$ cat src/rtl/sha256_block_sequencer_pkg.sv
// Shared SHA-256 types, round constants, initial hash value and round helper functions
// for the iterative block sequencer and its single-round compression stage.
package sha256_block_sequencer_pkg;

  typedef logic [31:0] uint32_t;

  // Element 0 sits in the most significant bits, so W0 lands at [511:480].
  typedef logic [0:15][31:0] block_words_t;

  typedef struct packed {
    uint32_t a;
    uint32_t b;
    uint32_t c;
    uint32_t d;
    uint32_t e;
    uint32_t f;
    uint32_t g;
    uint32_t h;
  } working_vars_t;

  typedef enum logic [1:0] {
    ST_IDLE,
    ST_RUN,
    ST_ADD,
    ST_HOLD
  } seq_state_t;

  localparam uint32_t K [0:63] = '{
    32'h428a2f98, 32'h71374491, 32'hb5c0fbcf, 32'he9b5dba5, 32'h3956c25b, 32'h59f111f1, 32'h923f82a4, 32'hab1c5ed5,
    32'hd807aa98, 32'h12835b01, 32'h243185be, 32'h550c7dc3, 32'h72be5d74, 32'h80deb1fe, 32'h9bdc06a7, 32'hc19bf174,
    32'he49b69c1, 32'hefbe4786, 32'h0fc19dc6, 32'h240ca1cc, 32'h2de92c6f, 32'h4a7484aa, 32'h5cb0a9dc, 32'h76f988da,
    32'h983e5152, 32'ha831c66d, 32'hb00327c8, 32'hbf597fc7, 32'hc6e00bf3, 32'hd5a79147, 32'h06ca6351, 32'h14292967,
    32'h27b70a85, 32'h2e1b2138, 32'h4d2c6dfc, 32'h53380d13, 32'h650a7354, 32'h766a0abb, 32'h81c2c92e, 32'h92722c85,
    32'ha2bfe8a1, 32'ha81a664b, 32'hc24b8b70, 32'hc76c51a3, 32'hd192e819, 32'hd6990624, 32'hf40e3585, 32'h106aa070,
    32'h19a4c116, 32'h1e376c08, 32'h2748774c, 32'h34b0bcb5, 32'h391c0cb3, 32'h4ed8aa4a, 32'h5b9cca4f, 32'h682e6ff3,
    32'h748f82ee, 32'h78a5636f, 32'h84c87814, 32'h8cc70208, 32'h90befffa, 32'ha4506ceb, 32'hbef9a3f7, 32'hc67178f2
  };

  localparam working_vars_t IV = '{
    32'h6a09e667, 32'hbb67ae85, 32'h3c6ef372, 32'ha54ff53a,
    32'h510e527f, 32'h9b05688c, 32'h1f83d9ab, 32'h5be0cd19
  };

  function automatic block_words_t to_words(input logic [511:0] v);
    return block_words_t'(v);
  endfunction

  function automatic uint32_t rotr(input uint32_t x, input int unsigned n);
    return (x >> n) | (x << (32 - n));
  endfunction

  function automatic uint32_t big_sigma0(input uint32_t x);
    return rotr(x, 2) ^ rotr(x, 13) ^ rotr(x, 22);
  endfunction

  function automatic uint32_t big_sigma1(input uint32_t x);
    return rotr(x, 6) ^ rotr(x, 11) ^ rotr(x, 25);
  endfunction

  function automatic uint32_t small_sigma0(input uint32_t x);
    return rotr(x, 7) ^ rotr(x, 18) ^ (x >> 3);
  endfunction

  function automatic uint32_t small_sigma1(input uint32_t x);
    return rotr(x, 17) ^ rotr(x, 19) ^ (x >> 10);
  endfunction

  function automatic working_vars_t add_vars(input working_vars_t x, input working_vars_t y);
    working_vars_t r;
    r.a = x.a + y.a;
    r.b = x.b + y.b;
    r.c = x.c + y.c;
    r.d = x.d + y.d;
    r.e = x.e + y.e;
    r.f = x.f + y.f;
    r.g = x.g + y.g;
    r.h = x.h + y.h;
    return r;
  endfunction

endpackage

$ cat src/rtl/sha256_block_sequencer_if.sv
// Block-in / digest-out handshake bundle between the miner front end, the sequencer
// and the nonce/target compare stage.
interface sha256_block_sequencer_if;
  logic         blockValid;
  logic         blockReady;
  logic [511:0] blockData;
  logic         blockFirst;
  logic         digestValid;
  logic         digestReady;
  logic [255:0] digest;
  logic         busy;

  modport master (
    output blockValid, blockData, blockFirst, digestReady,
    input  blockReady, digestValid, digest, busy
  );

  modport slave (
    input  blockValid, blockData, blockFirst, digestReady,
    output blockReady, digestValid, digest, busy
  );
endinterface

$ cat src/rtl/sha256_block_sequencer_round.sv
// Single SHA-256 round with a rolling 16-word message schedule; outputs are registered
// and have no reset, the sequencer ignores them until round 0 of a block is issued.
module sha256_block_sequencer_round
  import sha256_block_sequencer_pkg::*;
(
  input  logic          clk,
  input  logic          en,
  input  uint32_t       k,
  input  block_words_t  w_in,
  input  working_vars_t vars_in,
  output block_words_t  w_out,
  output working_vars_t vars_out
);

  block_words_t  w_d, w_q;
  working_vars_t vars_d, vars_q;
  uint32_t       t1, t2, ch, maj;

  always_comb begin
    ch  = (vars_in.e & vars_in.f) ^ (~vars_in.e & vars_in.g);
    maj = (vars_in.a & vars_in.b) ^ (vars_in.a & vars_in.c) ^ (vars_in.b & vars_in.c);
    t1  = vars_in.h + big_sigma1(vars_in.e) + ch + k + w_in[0];
    t2  = big_sigma0(vars_in.a) + maj;

    vars_d = '{a: t1 + t2, b: vars_in.a, c: vars_in.b, d: vars_in.c,
               e: vars_in.d + t1, f: vars_in.e, g: vars_in.f, h: vars_in.g};

    // Window slides by one word; the new tail is W[n+16] from W[n], W[n+1], W[n+9], W[n+14].
    w_d = {w_in[1:15],
           small_sigma1(w_in[14]) + w_in[9] + small_sigma0(w_in[1]) + w_in[0]};
  end

  always_ff @(posedge clk) begin
    if (en) begin
      w_q    <= w_d;
      vars_q <= vars_d;
    end
  end

  assign w_out    = w_q;
  assign vars_out = vars_q;

endmodule

$ cat src/rtl/sha256_block_sequencer.sv
// Iterative SHA-256 block engine: accepts a padded 512-bit block, runs ROUNDS rounds through
// one round stage, folds the result into the chaining state and holds the digest until taken.
module sha256_block_sequencer
  import sha256_block_sequencer_pkg::*;
#(
  parameter int unsigned ROUNDS = 64,
  parameter bit          USE_IV = 1'b1
) (
  input logic                     clk,
  input logic                     rstN,
  sha256_block_sequencer_if.slave bus
);

  localparam logic [5:0] LAST_CNT = 6'(ROUNDS - 1);

  seq_state_t    state_d, state_q;
  logic [5:0]    cnt_d, cnt_q;
  working_vars_t h_d, h_q;
  block_words_t  blk_d, blk_q;

  uint32_t       round_k;
  block_words_t  round_w_in, round_w_out;
  working_vars_t round_vars_in, round_vars_out;
  logic          round_en;

  always_comb begin
    state_d = state_q;
    cnt_d   = cnt_q;
    h_d     = h_q;
    blk_d   = blk_q;

    unique case (state_q)
      ST_IDLE: begin
        if (bus.blockValid) begin
          blk_d = to_words(bus.blockData);
          if (bus.blockFirst && USE_IV) begin
            h_d = IV;
          end
          cnt_d   = '0;
          state_d = ST_RUN;
        end
      end
      ST_RUN: begin
        if (cnt_q == LAST_CNT) begin
          state_d = ST_ADD;
        end else begin
          cnt_d = cnt_q + 6'd1;
        end
      end
      ST_ADD: begin
        h_d     = add_vars(h_q, round_vars_out);
        state_d = ST_HOLD;
      end
      ST_HOLD: begin
        if (bus.digestReady) begin
          state_d = ST_IDLE;
        end
      end
      default: state_d = ST_IDLE;
    endcase
  end

  always_ff @(posedge clk or negedge rstN) begin
    if (!rstN) begin
      state_q <= ST_IDLE;
      cnt_q   <= '0;
      h_q     <= IV;
      blk_q   <= '0;
    end else begin
      state_q <= state_d;
      cnt_q   <= cnt_d;
      h_q     <= h_d;
      blk_q   <= blk_d;
    end
  end

  // Round 0 starts from the latched block and H; later rounds loop the stage back on itself.
  always_comb begin
    round_k       = K[cnt_q];
    round_en      = (state_q == ST_RUN);
    round_w_in    = (cnt_q == '0) ? blk_q : round_w_out;
    round_vars_in = (cnt_q == '0) ? h_q   : round_vars_out;
  end

  sha256_block_sequencer_round u_round (
    .clk      (clk),
    .en       (round_en),
    .k        (round_k),
    .w_in     (round_w_in),
    .vars_in  (round_vars_in),
    .w_out    (round_w_out),
    .vars_out (round_vars_out)
  );

  always_comb begin
    bus.blockReady  = rstN && (state_q == ST_IDLE);
    bus.digestValid = (state_q == ST_HOLD);
    bus.digest      = (state_q == ST_HOLD) ? h_q : '0;
    bus.busy        = (state_q != ST_IDLE);
  end

endmodule

$ cat src/flat_wrapper.sv
// flat-port wrapper written by rule: the top's interface ports become plain ports
module sha256_block_sequencer_flat import sha256_block_sequencer_pkg::*;
#(
  parameter int unsigned ROUNDS = 64,
  parameter bit          USE_IV = 1'b1
)
  (clk, rstN, bus_blockValid, bus_blockData, bus_blockFirst, bus_digestReady, bus_blockReady, bus_digestValid, bus_digest, bus_busy);
  sha256_block_sequencer_if bus_i ();
  input logic clk;
  input logic rstN;
  input wire logic [$bits(bus_i.blockValid)-1:0] bus_blockValid;
  input wire logic [$bits(bus_i.blockData)-1:0] bus_blockData;
  input wire logic [$bits(bus_i.blockFirst)-1:0] bus_blockFirst;
  input wire logic [$bits(bus_i.digestReady)-1:0] bus_digestReady;
  output wire logic [$bits(bus_i.blockReady)-1:0] bus_blockReady;
  output wire logic [$bits(bus_i.digestValid)-1:0] bus_digestValid;
  output wire logic [$bits(bus_i.digest)-1:0] bus_digest;
  output wire logic [$bits(bus_i.busy)-1:0] bus_busy;
  assign bus_i.blockValid = bus_blockValid;
  assign bus_i.blockData = bus_blockData;
  assign bus_i.blockFirst = bus_blockFirst;
  assign bus_i.digestReady = bus_digestReady;
  assign bus_blockReady = bus_i.blockReady;
  assign bus_digestValid = bus_i.digestValid;
  assign bus_digest = bus_i.digest;
  assign bus_busy = bus_i.busy;
  sha256_block_sequencer #(.ROUNDS(ROUNDS), .USE_IV(USE_IV)) u_core (.clk(clk), .rstN(rstN), .bus(bus_i));
endmodule
$ cat config.mk
export PLATFORM = asap7
export DESIGN_NAME = sha256_block_sequencer_flat
export DESIGN_NICKNAME = d
export VERILOG_FILES = /design/src/rtl/sha256_block_sequencer_pkg.sv /design/src/rtl/sha256_block_sequencer_if.sv /design/src/rtl/sha256_block_sequencer_round.sv /design/src/rtl/sha256_block_sequencer.sv /design/src/flat_wrapper.sv
export SDC_FILE = /design/constraint.sdc
export NUM_CORES = 2
export LEC_CHECK = 0
export ABC_CLOCK_PERIOD_IN_PS = 2040
export BUFFER_PORTS_ARGS = -buffer_cell BUFx4_ASAP7_75t_R
export CORE_UTILIZATION = 67
export CORNER = BC
export CTS_CLUSTER_SIZE = 8
export DETAILED_ROUTE_END_ITERATION = 8
export GPL_ROUTABILITY_DRIVEN = 0
export PLACE_DENSITY_LB_ADDON = 0.3
export SLEW_MARGIN = 5
export SYNTH_ARGS = -nofsm -noshare
export SYNTH_HDL_FRONTEND = slang
export SYNTH_HIERARCHICAL = 1
export SYNTH_MINIMUM_KEEP_SIZE = 0
export SYNTH_SLANG_ARGS = --single-unit
$ cat constraint.sdc
# times in ps, capacitances in fF
create_clock -name clk -period 2040 [get_ports clk]
set_clock_uncertainty 20 [all_clocks]
set_input_delay 408 -clock clk [delete_from_list [all_inputs] [get_ports clk]]
set_output_delay 408 -clock clk [all_outputs]
set_load 0.5 [all_outputs]
==> impl_metrics.json <==
{
  "syn_avg_cell_area_sq_um": 0.123,
  "dieArea_sq_um": 2580,
  "dieHeight_um": 50.8,
  "grt_pass1_vias": 110000,
  "period_minus_slack_ps": 1211,
  "cpLargestDelayFamily": "simple AND/OR/NAND/NOR gates",
  "vias_per_cell": 8.41,
  "synth_most_common_cell": "AO21x1",
  "synth.area.top_cells": "DFFASRHQNx1, AO21x1, DFFHQNx1, AND2x2, NOR2x1",
  "grt_pass1_wl_mm": 63.8,
  "clock_path_buffers": 3,
  "wl_per_cell_um": 3.00,
  "critical_path_class": "reg2reg",
  "slew_headroom": -0.145,
  "grt_start_max_net_pins": 146,
  "drtPass1Iterations": 5,
  "initial_core_util": 0.673,
  "vias": 123000,
  "whs_ps": 24.1,
  "placed_area_sq_um": 1680,
  "yosys_warnings": 34,
  "track_usage": 0.196,
  "path_buf_inv": 2,
  "netlist_top_cells_count": "AO21x1, AND2x2, INVx1, NOR2x1, DFFASRHQNx1",
  "cts_root_buffer": "BUFx16f",
  "drt-m2-wl_mm": 12.5,
  "cp.arrival_ps": 1271,
  "finalSetupViolCount": 0,
  "final_max_slew_viol_count": 145,
  "tightest_slew_ps": 366,
  "violations": "max-slew violations",
  "cts_tree": "built",
  "outcome": "complete, but fails checks",
  "insertion_delay_ps": 108,
  "post_cts.repair.setup_buffers": 0,
  "port_buffers": 775,
  "max_stage_delay_ps": 90,
  "slowest_stage": "FAx1",
  "yosys.area.top_type": "DFFASRHQNx1",
  "syn_area_sq_um": 1600,
  "core_sq_um": 2370,
  "grt_overflow_total": 0,
  "initialDrtViolationCount": 3771,
  "seq_area_frac_synth": 0.325,
  "io_pins": 776,
  "drtAntennaViolNets": 0,
  "syn_inst": 12900,
  "crit_required_ps": 2101,
  "clkTransAtPathRegs_ps": 10,
  "final_nets": 14800,
  "wl_m4_mm": 7.22,
  "cts_made_buffers": 210,
  "critical_path.max_fanout": 132,
  "dpl.hpwl_mm": 33.0,
  "ys_async_sr_fraction": 0.503,
  "rows": 180,
  "start_kind": "flip-flop",
  "period_share": 0.593,
  "cts_sinks": 1544,
  "hold_path.class": "reg2reg",
  "grt_setup_unrepaired": "no",
  "postRouteWirelength_mm": 44.0,
  "max_freq_mhz": 826,
  "cts-htree-levels": 4,
  "hold_viol_final": 0,
  "synth-main-ff-cell": "DFFASRHQNx1",
  "ys_ff_latch": 1544,
  "dieWidth_um": 50.8,
  "cts_hold_buf": 0,
  "top_layer": "M7",
  "timing.final.ws_setup_ps": 829,
  "synth_top_area_frac": 0.184,
  "n_antenna_cell": 0,
  "yosysUniqueCellTypes": 60,
  "stdcell_area_sq_um": 1790,
  "place_ws_ps": 905,
  "path_common_cell": "AO21x1",
  "drv_cap": 0,
  "wl_m3_mm": 21.8,
  "drive_gt1_frac": 0.332,
  "n_fill_cell": 11100,
  "setup_tns_ps": 0,
  "ctsResizeCount": 0,
  "syn2layout_area_growth_pct": 12.2,
  "drc": 0,
  "end_kind": "flip-flop"
}
## logic make-up after synthesis
family	Yosys count	synth area share
adder cells (fa/ha/maj)	504	0.0507
AND/OR/NAND/NOR	4095	0.229
AO/OA/AOI/OAI	3756	0.235
other	1	0.0000274
XOR/XNOR	863	0.0870
flip-flops	1544	0.325
buffers and inverters	2174	0.0736
## stage by stage
step                      utilization  std cells
final                           0.755      14700
after global routing            0.755      14700
after CTS                       0.755      14700
after detailed placement        0.708      14300
after global placement          0.708      14300
after floorplan                     -      13700
## cells in the final DEF, fill, tap and decap left out, types with 15 or more instances in the layout
master	n
OR3x1	191
AND4x1	69
NAND3x1	45
NOR2x1	1408
FAx1	203
AND3x1	280
XOR2x2	221
AO211x2	18
XNOR2x2	619
BUFx6f	29
AO32x1	52
OA21x2	304
OAI21x1	150
OR4x1	34
AO31x2	27
AOI211x1	27
AO21x1	2594
OA22x2	15
AO221x1	80
MAJx2	301
NAND2x1	375
AO22x1	45
XNOR2x1	16
AND2x2	1481
DFFHQNx1	768
BUFx2	168
OA31x2	28
BUFx4	774
AOI21x1	115
OR2x2	160
INVx1	1426
TIEHIx1	776
AOI22x1	17
BUFx3	50
DFFASRHQNx1	776
OA211x2	216
BUFx24	209
## layer usage
metal / vias to the layer above / track usage
M3: 11900 / 0.407
M1: 43500 / -
M5: 70 / 0.0620
M6: 6 / 0.00165
M7: - / 0.000658
M4: 1637 / 0.0783
M2: 66300 / 0.411
## state kept, by name, indices dropped and copies added, names as in the netlist
register                 cells
u_core/cnt_q                 6
u_core/u_round/vars_out    256
u_core/blk_q               512
u_core/u_round/w_out       512
u_core/state_q               2
u_core/h_q                 256
## final cells by class
type                            instances  area, sq um  area share
Tie cell                              776         33.9      0.0190
Sequential cell                      1544          518       0.289
Inverter                             1443         63.5      0.0355
Clock buffer                          378          104      0.0581
Tap cell                              451         13.2     0.00735
Clock inverter                         15         7.96     0.00445
Multi-Input combinational cell       9218          960       0.536
Timing Repair Buffer                  859         89.4      0.0500
## worst paths after layout
kind                                                end  cells past startpoint            start  slack (ps)
max reg2reg                u_core/u_round/vars_out[253]                     29  u_core/cnt_q[1]         829
min in group asynchronous               u_core/h_q[180]                      1             rstN         291
min                                     u_core/h_q[145]                      1  u_core/h_q[145]          24
max                        u_core/u_round/vars_out[253]                     29  u_core/cnt_q[1]         829
max in group asynchronous             u_core/blk_q[320]                      5             rstN        1284
min reg2reg                             u_core/h_q[145]                      1  u_core/h_q[145]          24
Power is not shown: default switching activity piles up to over one toggle a cycle in this logic, so the estimate is an artifact.
